[config.mk]
export PLATFORM = ihp-sg13g2
export DESIGN_NAME = stream_demux_1xn
export DESIGN_NICKNAME = d
export VERILOG_FILES = /design/src/rtl/stream_demux_pkg.sv /design/src/rtl/stream_demux_slot.sv /design/src/rtl/stream_demux_1xn.sv
export SDC_FILE = /design/constraint.sdc
export NUM_CORES = 1
export LEC_CHECK = 0
export BUFFER_PORTS_ARGS = -buffer_cell sg13g2_buf_2
export CORE_MARGIN = 20
export CORE_UTILIZATION = 45
export DETAILED_ROUTE_END_ITERATION = 8
export HOLD_SLACK_MARGIN = 0.03
export PLACE_DENSITY_LB_ADDON = 0.08
export SYNTH_ARGS = -nofsm -noshare
export SYNTH_HDL_FRONTEND = slang
export SYNTH_SLANG_ARGS = --single-unit
[constraint.sdc]
create_clock -name clk -period 2.8 [get_ports clk]
set_clock_uncertainty 0.05 [all_clocks]
set_input_delay 0.28 -clock clk [delete_from_list [all_inputs] [get_ports clk]]
set_output_delay 0.28 -clock clk [all_outputs]
set_load 0.01 [all_outputs]
[src/rtl/stream_demux_pkg.sv]
// Shared types and configuration checks for the 1-to-N stream demultiplexer.
package stream_demux_pkg;

  localparam int MIN_OUT = 2;
  localparam int MAX_OUT = 16;

  typedef enum logic {
    IDLE = 1'b0,
    PKT  = 1'b1
  } state_t;

  // Legal only if the channel count is in range and every channel is addressable.
  function automatic bit sel_ok(input int n_out, input int sel_w);
    return (n_out >= MIN_OUT) && (n_out <= MAX_OUT) && ((1 << sel_w) >= n_out);
  endfunction

endpackage

[src/rtl/stream_demux_slot.sv]
// One-entry valid/ready register holding a payload beat and its last flag.
module stream_demux_slot #(
  parameter int DATA_W = 8
) (
  input  logic              clk,
  input  logic              rst_n,
  input  logic              load,
  input  logic [DATA_W-1:0] load_data,
  input  logic              load_last,
  input  logic              ready,
  output logic              valid,
  output logic [DATA_W-1:0] data,
  output logic              last
);

  // A load in the same cycle as a drain wins, keeping valid high.
  always_ff @(posedge clk or negedge rst_n) begin
    if (!rst_n) begin
      valid <= 1'b0;
      data  <= '0;
      last  <= 1'b0;
    end else if (load) begin
      valid <= 1'b1;
      data  <= load_data;
      last  <= load_last;
    end else if (ready) begin
      valid <= 1'b0;
    end
  end

endmodule

[src/rtl/stream_demux_1xn.sv]
// 1-to-N packet demux: route chosen on the first beat and held until the last;
// packets addressed past N_OUT are swallowed and counted.
module stream_demux_1xn
  import stream_demux_pkg::*;
#(
  parameter int N_OUT  = 4,
  parameter int DATA_W = 8,
  parameter int SEL_W  = 3,
  parameter int CNT_W  = 8
) (
  input  logic                    clk,
  input  logic                    rst_n,
  input  logic                    in_valid,
  output logic                    in_ready,
  input  logic [DATA_W-1:0]       in_data,
  input  logic [SEL_W-1:0]        in_sel,
  input  logic                    in_last,
  output logic [N_OUT-1:0]        out_valid,
  input  logic [N_OUT-1:0]        out_ready,
  output logic [N_OUT*DATA_W-1:0] out_data,
  output logic [N_OUT-1:0]        out_last,
  output logic [CNT_W-1:0]        drop_cnt,
  output logic                    busy
);

  if (!sel_ok(N_OUT, SEL_W)) begin : g_bad_cfg
    $error("stream_demux_1xn: N_OUT must be 2..16 and fit in SEL_W bits");
  end

  localparam logic [SEL_W:0] N_OUT_V = (SEL_W+1)'(N_OUT);

  state_t           state_q, state_d;
  logic [SEL_W-1:0] dest_q;
  logic [SEL_W-1:0] dest;
  logic             dest_ok;
  logic             accept;
  logic [N_OUT-1:0] hit;
  logic [N_OUT-1:0] load;

  assign dest    = (state_q == PKT) ? dest_q : in_sel;
  assign dest_ok = {1'b0, dest} < N_OUT_V;

  // in_ready is combinational from out_ready of the selected channel.
  assign in_ready = !dest_ok || |(hit & (~out_valid | out_ready));
  assign accept   = in_valid && in_ready;
  assign busy     = (state_q == PKT);

  for (genvar k = 0; k < N_OUT; k++) begin : g_lane
    assign hit[k]  = dest_ok && (dest == SEL_W'(k));
    assign load[k] = accept && hit[k];

    stream_demux_slot #(.DATA_W(DATA_W)) u_slot (
      .clk       (clk),
      .rst_n     (rst_n),
      .load      (load[k]),
      .load_data (in_data),
      .load_last (in_last),
      .ready     (out_ready[k]),
      .valid     (out_valid[k]),
      .data      (out_data[k*DATA_W +: DATA_W]),
      .last      (out_last[k])
    );
  end

  always_ff @(posedge clk or negedge rst_n) begin
    if (!rst_n) state_q <= IDLE;
    else        state_q <= state_d;
  end

  always_comb begin
    state_d = state_q;
    case (state_q)
      IDLE: if (accept && !in_last) state_d = PKT;
      PKT:  if (accept &&  in_last) state_d = IDLE;
      default: state_d = IDLE;
    endcase
  end

  always_ff @(posedge clk or negedge rst_n) begin
    if (!rst_n)                                dest_q <= '0;
    else if (state_q == IDLE && accept && !in_last) dest_q <= in_sel;
  end

  // One count per discarded packet, taken on its last beat.
  always_ff @(posedge clk or negedge rst_n) begin
    if (!rst_n)
      drop_cnt <= '0;
    else if (accept && !dest_ok && in_last && drop_cnt != '1)
      drop_cnt <= drop_cnt + CNT_W'(1);
  end

endmodule

-- Word level (Yosys, flattened, before mapping)
Cells that the tools add are included.
- logic and storage cells: 62
- register bits after elaboration: 52
- muxes and demuxes: 12
- $lt $le $gt $ge: 1
- reduce and logical (&&, ||, !) cells: 25
- equality and inequality tests: 4
- bitwise operators: 4
- add/sub/neg operators: 1
- operator list (cell ; count):
    logical AND 1 bit ; 16
    two-way mux 1 bit ; 10
    adder 8 x 1 -> 8 bit, second input constant ; 1
    inequality test 8 bit, second input constant ; 1
    nonzero test 2 bit ; 4
    equality test 3 x 2 -> 1 bit, second input constant ; 2
    bitwise AND 4 bit ; 1
    NOT 4 bit ; 1
    OR 4 bit ; 1
    OR reduction 4 bit ; 1
    equality test 3 x 1 -> 1 bit, second input constant ; 1
    logical NOT 3 bit ; 1
    less-than comparator 3 bit, second input constant ; 1
    two-way mux 3 bit ; 1
    logical NOT 1 bit ; 2
    case mux 1 bit (2 select lines) ; 1
    logical OR 1 bit ; 1
    NOT 1 bit ; 1

-- Depth between registers and ports, before layout
Gate-level depths: netlist of run 1.
- depth in word-level cells: 10
- depth in mapped cells: 8
- gate-level depth less buffers: 5

-- By module
Synthesis of run 1 repeated with hierarchy kept, for this count alone.
- cell total of the unflattened synthesis: 162
- area total of the unflattened synthesis: 4136.8 um^2
- modules (own cells, without submodules) (module ; cells an instance ; seq. area each (um^2) ; area an instance (um^2) ; times used):
    stream_demux_slot ; 22 ; 489.9 ; 716.7 ; 4
    stream_demux_1xn ; 74 ; 587.9 ; 1270.0 ; 1

-- Worst setup path before layout of run 1
No wires, ideal clock.
- path type: reg-to-reg
- start: register state_q (netlist: busy)
- end: register dest_q[2]
- setup slack: 1444 ps
- data required time: 2628 ps
- data arrival time: 1184 ps
- period minus slack after synthesis: 1356 ps
- cell stages (with the launch flop): 8
- buffers on the path: 2
- cell sequence: dfrbpq_1 -> buf_16 -> mux2_1 -> buf_8 -> mux2_2 -> a221oi_1 -> nor4_2 -> mux2_1
- longest elaborated chain between the ends: 9
- RTL lines (item ; RTL line ; source):
    start: declaration ; stream_demux_1xn.sv:32 ; state_t state_q, state_d;
    start signal: assignment ; stream_demux_1xn.sv:67 ; else state_q <= state_d;
    two-way mux 3 bit ; stream_demux_1xn.sv:40 ; assign dest = (state_q == PKT) ? dest_q : in_sel;
    less-than comparator 3 bit, or another cell as far along ; stream_demux_1xn.sv:41 ; assign dest_ok = {1'b0, dest} < N_OUT_V;
    logical AND 1 bit ; stream_demux_1xn.sv:49 ; assign hit[k] = dest_ok && (dest == SEL_W'(k));
    bitwise AND 4 bit ; stream_demux_1xn.sv:44 ; assign in_ready = !dest_ok || |(hit & (~out_valid | out_ready));
    OR reduction 4 bit ; stream_demux_1xn.sv:44 ;
    logical OR 1 bit ; stream_demux_1xn.sv:44 ;
    logical AND 1 bit ; stream_demux_1xn.sv:45 ; assign accept = in_valid && in_ready;
    logical AND 1 bit (*) (2 in a row) ; stream_demux_1xn.sv:81 ; else if (state_q == IDLE && accept && !in_last) dest_q <= in_sel;
    end signal: assignment ; stream_demux_1xn.sv:81 ;
    end: declaration ; stream_demux_1xn.sv:33 ; logic [SEL_W-1:0] dest_q;
Every way passes the cells marked *; elsewhere a longest branch is shown, timed or not.
A chain may end at the register's enable or synchronous reset.

-- Worst setup path after layout of run 1
- start: register state_q (netlist: busy)
- end: register g_lane[2].u_slot.data[7]
- longest elaborated chain between the ends: 8
- RTL lines (item ; RTL line ; source):
    two-way mux 3 bit (*) ; stream_demux_1xn.sv:40 ;
    less-than comparator 3 bit, or another cell as far along ; stream_demux_1xn.sv:41 ;
    logical AND 1 bit ; stream_demux_1xn.sv:49 ;
    bitwise AND 4 bit ; stream_demux_1xn.sv:44 ;
    OR reduction 4 bit ; stream_demux_1xn.sv:44 ;
    logical OR 1 bit ; stream_demux_1xn.sv:44 ;
    logical AND 1 bit ; stream_demux_1xn.sv:45 ;
    logical AND 1 bit (*) ; stream_demux_1xn.sv:50 ; assign load[k] = accept && hit[k];
    end signal: assignment ; stream_demux_slot.sv:24 ; data <= load_data;
    end: declaration ; stream_demux_slot.sv:12 ; output logic [DATA_W-1:0] data,
Marked as above.

==> results of run 1 <==
==> metal layers <==
layer	vias to the layer above	GRT usage
Metal1	785	-
Metal2	699	0.157
Metal3	24	0.0956
Metal4	3	0
Metal5	-	0
==> cells in the final DEF (no fill, tap or decap), drive strengths merged <==
master	instances
nand2	11
mux2	42
nor4	1
nor2	3
and4	1
nand2b	6
buf	90
inv	8
or2	2
nand3b	1
nand4	2
a221oi	1
xnor2	4
xor2	2
nor3	2
dfrbpq	52
and2	3
o21ai	4
and3	2
a21o	1
nor2b	1
nand3	6
a21oi	7
==> cell families after synthesis <==
family,share of synthesized area
AO/OA/AOI/OAI,0.0348
multiplexers,0.187
buffers and inverters,0.0459
XOR/XNOR,0.0212
AND/OR/NAND/NOR,0.0922
flip-flops,0.619
==> worst min-delay path by stage <==
stage | cells past startpoint | endpoint | slack [ns]
after global placement | 1 | drop_cnt[3] | 0.23
after floorplan | 2 | g_lane[1].u_slot.last | 0.21
after detailed placement | 2 | g_lane[1].u_slot.last | 0.24
after CTS | 2 | dest_q[0] | 0.18
final | 2 | dest_q[0] | 0.19
after global routing | 2 | dest_q[0] | 0.18
==> power by group through the flow <==
stage	clock (mW)	sequential, mW	combinational [mW]
6_report	0.284	1.59	0.739
5_1_grt	0.315	1.61	0.804
4_1_cts	0.293	1.59	0.757
3_5_place_dp	0	1.60	0.750
3_3_place_gp	0	1.59	0.738
2_1_floorplan	0	1.63	0.414
==> through the flow <==
step           hold slack (ns)  worst slack, ns
3_3_place_gp             0.231             1.06
4_1_cts                  0.185             1.09
2_1_floorplan            0.210             1.44
5_1_grt                  0.181            0.977
6_report                 0.191             1.11
3_5_place_dp             0.237             1.03
==> sequential cells by signal, indices dropped and copies added, names as in the netlist <==
signal and cells:
g_lane.u_slot.last 4, dest_q 3, g_lane.u_slot.valid 4, busy 1, g_lane.u_slot.data 32, drop_cnt 8
==> critical path: stages, from the launching register on <==
cell      delay, ns
dfrbpq_1       0.20
buf_1          0.14
nor3_1         0.12
a21o_1         0.17
a21oi_1        0.10
nor3_1         0.28
buf_1          0.29
mux2_1         0.22
==> final cells by class <==
type                            instances  share of cell area
Clock buffer                            9              0.0271
Clock inverter                          4             0.00452
Inverter                                4             0.00452
Multi-Input combinational cell        102               0.287
Sequential cell                        52               0.529
Timing Repair Buffer                   81               0.148
==> results.yml, run 1 <==
yosys:
  syn_area_mm2: 0.00412
  ys_ff_latch: 52
  ys_seq_area_frac: 0.619
  yosys_warnings: 1
  synth.area.top_cells: "dfrbpq_1, mux2_1, mux2_2, nand2_1, buf_1"
  ys.flop_type: "dfrbpq_1"
  synthCells: 171
  yosys.area.top_type: "dfrbpq_1"
  yosysMostFrequentCell: "dfrbpq_1"
  synth_common_cells: "dfrbpq_1, mux2_1, nand2_1, buf_1"
  syn_nets: 190
  synthDistinctLibCells: 28
  synth_top_area_frac: 0.619
  syn_avg_cell_area_um2: 24.1
placed_design:
  gp_congestion: 0.494
  placed_area_mm2: 0.00466
  placed_cells: 239
  dp.final_hpwl_mm: 6.29
  io_buffers: 68
worst_setup_path:
  crit_arrival_ns: 1.76
  critPathRequiredTime_ns: 2.87
  r2r-start: "busy"
  crit_path_start: "busy"
  critPathKind: "reg2reg"
  crit_path_end: "g_lane[2].u_slot.data[7]"
  worstPathMaxFanout: 7
  r2r-end: "g_lane[2].u_slot.data[7]"
  endpoint_kind: "flop"
  crit_path_start_kind: "flop"
  r2r_cells: 7
  rrSetupSlack_ns: 1.11
power_and_ir_drop:
  p_switching_mw: 0.620
  switching_share: 0.238
  clockPowerShare: 0.109
  irDropWorstVdd_mv: 2.73
  cellPowerDensity_mw_per_mm2: 542
  comb_power_share: 0.283
  internal-power_mw: 1.99
  p_total_mw: 2.61
  power.leakage_nw: 268
  pwr-share-seq: 0.608
route:
  wl_per_cell_um: 31.5
  finalWirelength_mm: 7.94
  metal3_length_mm: 3.50
  drc_errors: 0
  vias_per_cell: 6.00
  detail-route-antenna-nets: 0
  drtIter0Drc: 82
  metal4_length_um: 104
  vias: 1511
  drt-metal2-wl_mm: 4.33
  top_layer: "Metal5"
  firstDrtPassIters: 4
sta:
  max_slew_margin: 0.828
  fmax_mhz: 592
  finalHoldViolations: 0
  rsz0062_at_grt: "false"
  setup_violations: 0
  fin_crit_sh: 0.603
  final_max_slew_viol_count: 0
  fin_crit_ns: 1.69
  worst_slew_pin_slew_ns: 0.432
  drv_fanout: 0
  fin_tns_setup_ns: 0
floorplanning:
  well_tap_count: 0
  rows: 24
  dieHeight_um: 136
  dieArea_mm2: 0.0184
  die_w_um: 136
  num_io_pins: 69
  start_util: 0.477
  core_mm2: 0.00862
finish:
  instances_no_fill: 252
  fin_util: 0.558
  fin_nets: 269
  diodes: 0
  seqCellArea_mm2: 0.00255
  design_area_mm2: 0.00481
  layout-drive-gt1-share: 0.337
  areaGrowthSynthToFinish_pct: 16.9
  num-fill-cells: 456
  multi_input_area_mm2: 0.00138
hold_path:
  hp-class: "in2reg"
  hold_start: "in_sel[0]"
grt:
  grtUsageTotal: 0.0613
  grt_pass1_vias: 1678
  grt_first_pass_wirelength_mm: 11.9
  antenna_found_initial: 0
  grt_start_max_net_pins: 9
  grt_overflow: 0
clocking:
  clkLatencyLatePin_ns: 0.24
  postCtsSetupBuffers: 0
  cts_tree: "done"
  cts_resized: 0
  htree_levels: 3
  clockBufferDepth: 2
  clk_pin_slew_ns: 0.05
  hold_buffers: 0
  cts_num_sinks: 52
  numCtsBuffers: 9
  cts_root_buf: "buf_4"
run_status:
  outcome: "finished, final reports clean"
flow_run:
  cap_viol_max_count: 0
(Power assumes the default switching activity.)
==> run 2: changes to the inputs <==
--- a/config.mk
+++ b/config.mk
@@ -5,6 +5,7 @@
 export SDC_FILE = /design/constraint.sdc
 export NUM_CORES = 1
 export LEC_CHECK = 0
+export ABC_AREA = 1
 export BUFFER_PORTS_ARGS = -buffer_cell sg13g2_buf_2
 export CORE_MARGIN = 20
 export CORE_UTILIZATION = 45
==> constraint.sdc (replaced) <==
create_clock -name clk -period 1.4 [get_ports clk]
set_clock_uncertainty 0.05 [all_clocks]
set_input_delay 0.14 -clock clk [delete_from_list [all_inputs] [get_ports clk]]
set_output_delay 0.14 -clock clk [all_outputs]
set_load 0.01 [all_outputs]
==> run 2 against run 1 <==
The run now ends with negative setup slack unresolved. Synthesized cell count increased by 59%. Setup slack got worse by 1.1 ns. Core utilization is 4.4 points higher. Global-route usage hardly changed.
==> results.yml, run 2 <==
hold_path:
  hold_start: "in_sel[1]"
  hp-class: "in2reg"
grt:
  metal4_usage: 0
  busiest_layer: "Metal2"
  grt_pass1_vias: 2085
  grt_first_pass_wirelength_mm: 13.1
  use_metal2: 0.145
  antenna_found_initial: 0
  grtUsageTotal: 0.0610
  grt_util_metal3: 0.103
  grt_start_max_net_pins: 9
  grt_overflow: 0
route:
  vias_per_cell: 5.13
  detail-route-antenna-nets: 0
  drc_errors: 0
  firstDrtPassIters: 4
  wl_per_cell_um: 22.3
  vias: 1969
  finalWirelength_mm: 8.58
  drtIter0Drc: 114
worst_setup_path:
  r2r_cells: 10
  r2r-start: "busy"
  critPathRequiredTime_ns: 1.45
  crit_path_start_kind: "flop"
  crit_path_end: "drop_cnt[4]"
  path_depth: 10
  endpoint_kind: "flop"
  cp_slowest_cell: "dfrbpq_2"
  rrSetupSlack_ns: -0.01
  crit_path_start: "busy"
  crit_arrival_ns: 1.46
  r2r-end: "drop_cnt[4]"
  critPathKind: "reg2reg"
  cp_cell_sequence: "o21ai_1, nand3_1, nor2b_2, nand2_2, nand2_2, buf_2, nor2b_2, buf_4, nand2_1, o21ai_1"
  crit_buf_inv: 2
  worstPathMaxFanout: 7
  cp_slowest_stage_delay_ns: 0.23
  crit_family: "simple AND/OR/NAND/NOR gates"
finish:
  instances_no_fill: 384
  areaGrowthSynthToFinish_pct: 27.5
  largest_reg_flops: 32
  design_area_mm2: 0.00560
  final_common_cell: "buf_2"
  diodes: 0
  fin_nets: 401
  top_register: "g_lane.u_slot.data"
  final_cell_mix: "buf_2, dfrbpq_1, inv_1, o21ai_1, nand2_2"
  fin_util: 0.602
  reg_top3: "g_lane.u_slot.data x32, drop_cnt x8"
  layout-drive-gt1-share: 0.388
placed_design:
  placed_cells: 362
  gp_congestion: 0.491
  io_buffers: 68
  placed_area_mm2: 0.00515
  dp.final_hpwl_mm: 6.73
power_and_ir_drop:
  internal-power_mw: 4.16
  power.leakage_nw: 263
  pwr-share-seq: 0.565
  p_total_mw: 5.69
  clockPowerShare: 0.098
  comb_power_share: 0.337
  cellPowerDensity_mw_per_mm2: 1020
  p_switching_mw: 1.53
  switching_share: 0.269
  irDropWorstVdd_mv: 16.3
sta:
  fin_crit_ns: 1.41
  fmax_mhz: 709
  final_max_slew_viol_count: 0
  max_slew_margin: 0.910
  drv_fanout: 0
  finalHoldViolations: 0
  worst_slew_pin_slew_ns: 0.224
  fin_tns_setup_ns: -0.0208
  setup_violations: 4
  fin_crit_sh: 1.01
  layout_setup_ws_ns: -0.00981
  rsz0062_at_grt: "true"
clocking:
  htree_levels: 3
  numCtsBuffers: 9
  clockBufferDepth: 2
  cts_tree: "done"
  clk_pin_slew_ns: 0.05
  cts_root_buf: "buf_4"
  hold_buffers: 0
  cts_num_sinks: 52
  clkLatencyLatePin_ns: 0.23
yosys:
  yosysMostFrequentCell: "nand2_1"
  synth_comb_area_leader: "simple AND/OR/NAND/NOR gates"
  synth.area.top_cells: "dfrbpq_1, nand2_1, o21ai_1, inv_1, buf_8"
  synthXorXnorAreaFrac: 0.0231
  synth_simple_gate_area_share: 0.199
  synth_top_area_frac: 0.580
  syn_avg_cell_area_um2: 16.2
  synthDistinctLibCells: 23
  syn_area_mm2: 0.00439
  ys_ff_latch: 52
  yosys_warnings: 1
  yosys.area.top_type: "dfrbpq_1"
  post_synth_mux_area_share: 0
  synth_common_cells: "nand2_1, dfrbpq_1, inv_1, o21ai_1, nor2_1"
  synthCells: 272
  syn_nets: 291
  synth_compound_area_frac: 0.0937
  ys_seq_area_frac: 0.580
  ys.flop_type: "dfrbpq_1"
floorplanning:
  die_w_um: 139
  dieHeight_um: 139
  start_util: 0.473
  core_mm2: 0.00930
  well_tap_count: 0
  rows: 25
  dieArea_mm2: 0.0193
  num_io_pins: 69
flow_run:
  cap_viol_max_count: 0
run_status:
  violations: "negative setup slack"
  outcome: "finished with violations"
run 2: cell count changes in the layout (fill, tap and decap cells not counted), moves of 4 or more:
| cell | previous run | this run |
|---|---|---|
| buf_1 | 13 | 25 |
| buf_2 | 68 | 78 |
| buf_8 | 0 | 9 |
| inv_1 | 8 | 50 |
| mux2_1 | 38 | 0 |
| mux2_2 | 4 | 0 |
| nand2_1 | 11 | 32 |
| nand2_2 | 0 | 38 |
| nor2_1 | 3 | 8 |
| nor2b_2 | 0 | 6 |
| o21ai_1 | 4 | 43 |
run 2: cells by family after synthesis:
kind of cell | Yosys count
and+or+nand+nor | 106
buffers and inverters | 62
DFF | 52
AOI/OAI and AO/OA | 45
xor gates and xnor gates | 7
run 2: worst min path at each step:
stage          slack (ns)  cells past startpoint                       end
2_1_floorplan        0.18                      2  g_lane[0].u_slot.data[5]
3_3_place_gp         0.23                      2     g_lane[2].u_slot.last
3_5_place_dp         0.23                      2     g_lane[2].u_slot.last
4_1_cts              0.03                      3                 dest_q[1]
5_1_grt              0.03                      3                 dest_q[1]
6_report             0.04                      3                 dest_q[1]
run 2: final cells by class:
| class | count | area (µm²) |
|---|---|---|
| fill | 512 | 3700 |
| sequential | 52 | 2550 |
| inverter | 48 | 269 |
| clock inverter | 4 | 21.8 |
| timing repair buffer | 113 | 1120 |
| multi-input combinational | 158 | 1520 |
| clock buffer | 9 | 131 |
run 2: metrics by stage:
stage	hold WS [ns]	worst slack, ns
finish	0.0417	-0.00981
global route	0.0345	-0.120
CTS	0.0306	0.00107
detailed placement	0.232	-0.0635
global placement	0.230	0.00979
floorplan	0.183	0.0387
run 2: timing repair:
item | 4_1_cts | 5_1_grt
hold endpoints to repair | 0 | 0
setup endpoints to repair | 34 | 48
pin swaps | 2 | 3
resized for setup | 2 | 50
setup buffers | 2 | 7
run 2: metal layers:
| layer | routed length, µm | share of wire |
|---|---|---|
| Metal5 | 13 | 0.0015 |
| Metal4 | 66 | 0.0077 |
| Metal3 | 4000 | 0.47 |
| Metal2 | 4500 | 0.52 |
run 2: worst register-to-register path, delay by kind of cell (launching register included):
| kind | cells | stage delay, ns |
|---|---|---|
| buffers and inverters | 2 | 0.23 |
| DFF | 1 | 0.23 |
| and+or+nand+nor | 6 | 0.52 |
| AOI/OAI and AO/OA | 2 | 0.26 |
run 2: power by group through the flow:
stage          registers, mW  clock network (mW)  logic (mW)
6_report                3.21               0.558        1.92
5_1_grt                 3.27               0.624        2.14
4_1_cts                 3.22               0.577        1.81
3_5_place_dp            3.24                   0        1.79
3_3_place_gp            3.23                   0        1.78
2_1_floorplan           3.32                   0       0.888
==> run 3: changes to the inputs <==
==> constraint.sdc (replaced) <==
create_clock -name clk -period 1.15 [get_ports clk]
set_clock_uncertainty 0.05 [all_clocks]
set_input_delay 0.115 -clock clk [delete_from_list [all_inputs] [get_ports clk]]
set_output_delay 0.115 -clock clk [all_outputs]
set_load 0.01 [all_outputs]
==> run 3 against run 2 <==
The run still ends with negative setup slack unresolved. Sequential cell count is the same. Sequential share of layout area fell by 4.2 points. Final area grew 10%. Fmax is 0.83% lower. Critical path type unchanged. Hold slack improved by 0.0098 ns. Critical path depth up 3. Count of clock-buffer cells in the layout grew 2. Critical endpoint is now g_lane[3].u_slot.data[7]. Core utilization increased by 6.1 points. Global-route usage is 0.51 points higher. Sequential power increased by 21%.
==> results.yml, run 3 (synthesis results as in run 2) <==
route:
  finalWirelength_mm: 9.10
  drtIter0Drc: 118
  drc_errors: 0
  vias: 2066
  detail-route-antenna-nets: 0
  firstDrtPassIters: 4
  wl_per_cell_um: 21.6
  vias_per_cell: 4.91
worst_setup_path:
  cp_cell_sequence: "nand2_1, nand2_2, buf_1, nand2_2, nor3_2, nor2_2, nand2_2, nand2_2, nor2b_2, buf_8, buf_1, nand2_2, o21ai_1"
  cp_slowest_stage_delay_ns: 0.24
  critPathKind: "reg2reg"
  critPathRequiredTime_ns: 1.20
  rrSetupSlack_ns: -0.27
  critPathMostFrequentCell: "nand2_2"
  cp_slowest_cell: "dfrbpq_2"
  crit_arrival_ns: 1.47
  crit_path_start_kind: "flop"
  worstPathMaxFanout: 7
  endpoint_kind: "flop"
sta:
  fin_tns_setup_ns: -11.95
  drv_fanout: 0
  finalHoldViolations: 0
  setup_violations: 53
  max_slew_margin: 0.904
  worst_slew_pin_slew_ns: 0.240
  fin_crit_ns: 1.42
  layout_setup_ws_ns: -0.272
  fin_crit_sh: 1.24
  fmax_mhz: 703
  rsz0062_at_grt: "true"
  final_max_slew_viol_count: 0
finish:
  final_cell_mix: "buf_2, inv_1, dfrbpq_1, buf_1, nand2_2"
  layout-drive-gt1-share: 0.378
  areaGrowthSynthToFinish_pct: 40.5
  num-fill-cells: 470
  diodes: 0
  final_common_cell: "buf_2"
  multi_input_area_mm2: 0.00154
  fin_nets: 436
  reg_top3: "g_lane.u_slot.data x32, drop_cnt x8"
  seqCellArea_mm2: 0.00255
  largest_reg_flops: 32
  top_register: "g_lane.u_slot.data"
  instances_no_fill: 421
  design_area_mm2: 0.00617
power_and_ir_drop:
  cellPowerDensity_mw_per_mm2: 1170
  irDropWorstVdd_mv: 8.72
  p_total_mw: 7.23
  power.leakage_nw: 241
floorplanning:
  well_tap_count: 0
  dieHeight_um: 139
  start_util: 0.473
  rows: 25
  core_mm2: 0.00930
  die_w_um: 139
  num_io_pins: 69
  dieArea_mm2: 0.0193
clocking:
  cts_root_buf: "buf_4"
  numCtsBuffers: 9
  clockBufferDepth: 2
  clk_pin_slew_ns: 0.05
  cts_num_sinks: 52
  clkLatencyLatePin_ns: 0.23
  htree_levels: 3
  cts_tree: "done"
placed_design:
  placed_cells: 381
  placed_area_mm2: 0.00532
  gp_congestion: 0.496
  post-place-ws_ns: -0.260
  dp.final_hpwl_mm: 6.93
  io_buffers: 68
grt:
  grt_util_metal3: 0.101
  grt_overflow: 0
  grt_first_pass_wirelength_mm: 14.3
  grt_start_max_net_pins: 9
  grt_pass1_vias: 2225
  antenna_found_initial: 0
  use_metal2: 0.172
  metal4_usage: 0
  busiest_layer: "Metal2"
  grtUsageTotal: 0.0661
hold_path:
  hp-class: "in2reg"
run_status:
  violations: "negative setup slack"
  outcome: "finished with violations"
flow_run:
  cap_viol_max_count: 0
run 3: cell count changes in the layout (fill, tap and decap cells not counted), sizes merged:
cell | before | now
buf | 122 | 148
dlygate4sd3 | 0 | 11
run 3: metal layers:
| layer | vias to the layer above | routed length [µm] |
|---|---|---|
| Metal2 | 878 | 5090 |
| Metal5 | - | 0 |
| Metal1 | 1164 | - |
| Metal4 | 0 | 107 |
| Metal3 | 24 | 3900 |
run 3: stage by stage:
stage          hold WS (ns)   util
5_1_grt              0.0389  0.664
3_5_place_dp          0.233  0.572
2_1_floorplan         0.158      -
4_1_cts              0.0375  0.645
3_3_place_gp          0.230  0.572
6_report             0.0515  0.664
run 3: layout make-up:
cell class | instances | share of cell area
inverter | 48 | 0.0435
sequential | 52 | 0.413
clock buffer | 11 | 0.0235
multi-input combinational | 158 | 0.250
clock inverter | 4 | 0.00353
timing repair buffer | 148 | 0.266
run 3: worst max-delay path: cells and delay by family, from the launching register on:
kind	cells	cell delay, ns
buffers and inverters	3	0.28
flip-flops	1	0.24
AO/OA/AOI/OAI	1	0.04
AND/OR/NAND/NOR	9	0.68
run 3: worst paths after layout:
path | depth (start not counted) | from | to
max | 13 | busy | g_lane[3].u_slot.data[7]
max in group asynchronous | 4 | rst_n | g_lane[2].u_slot.data[3]
min reg2reg | 2 | g_lane[2].u_slot.last | g_lane[2].u_slot.last
max reg2reg | 13 | busy | g_lane[3].u_slot.data[7]
min | 3 | out_ready[2] | g_lane[2].u_slot.valid
min in group asynchronous | 1 | rst_n | drop_cnt[1]
run 3: what timing repair did:
action	in CTS	in global routing
pin swaps	4	2
hold buffers	11	0
hold endpoints to repair	19	0
endpoints found under the setup margin	53	53
setup buffers	12	3
gates resized for setup	40	16
gates cloned	0	0
run 3: power breakdown:
group	switching (mW)	internal, mW
logic	1.29	1.34
registers	0.279	3.62
clock network	0.381	0.318
total	1.95	5.28
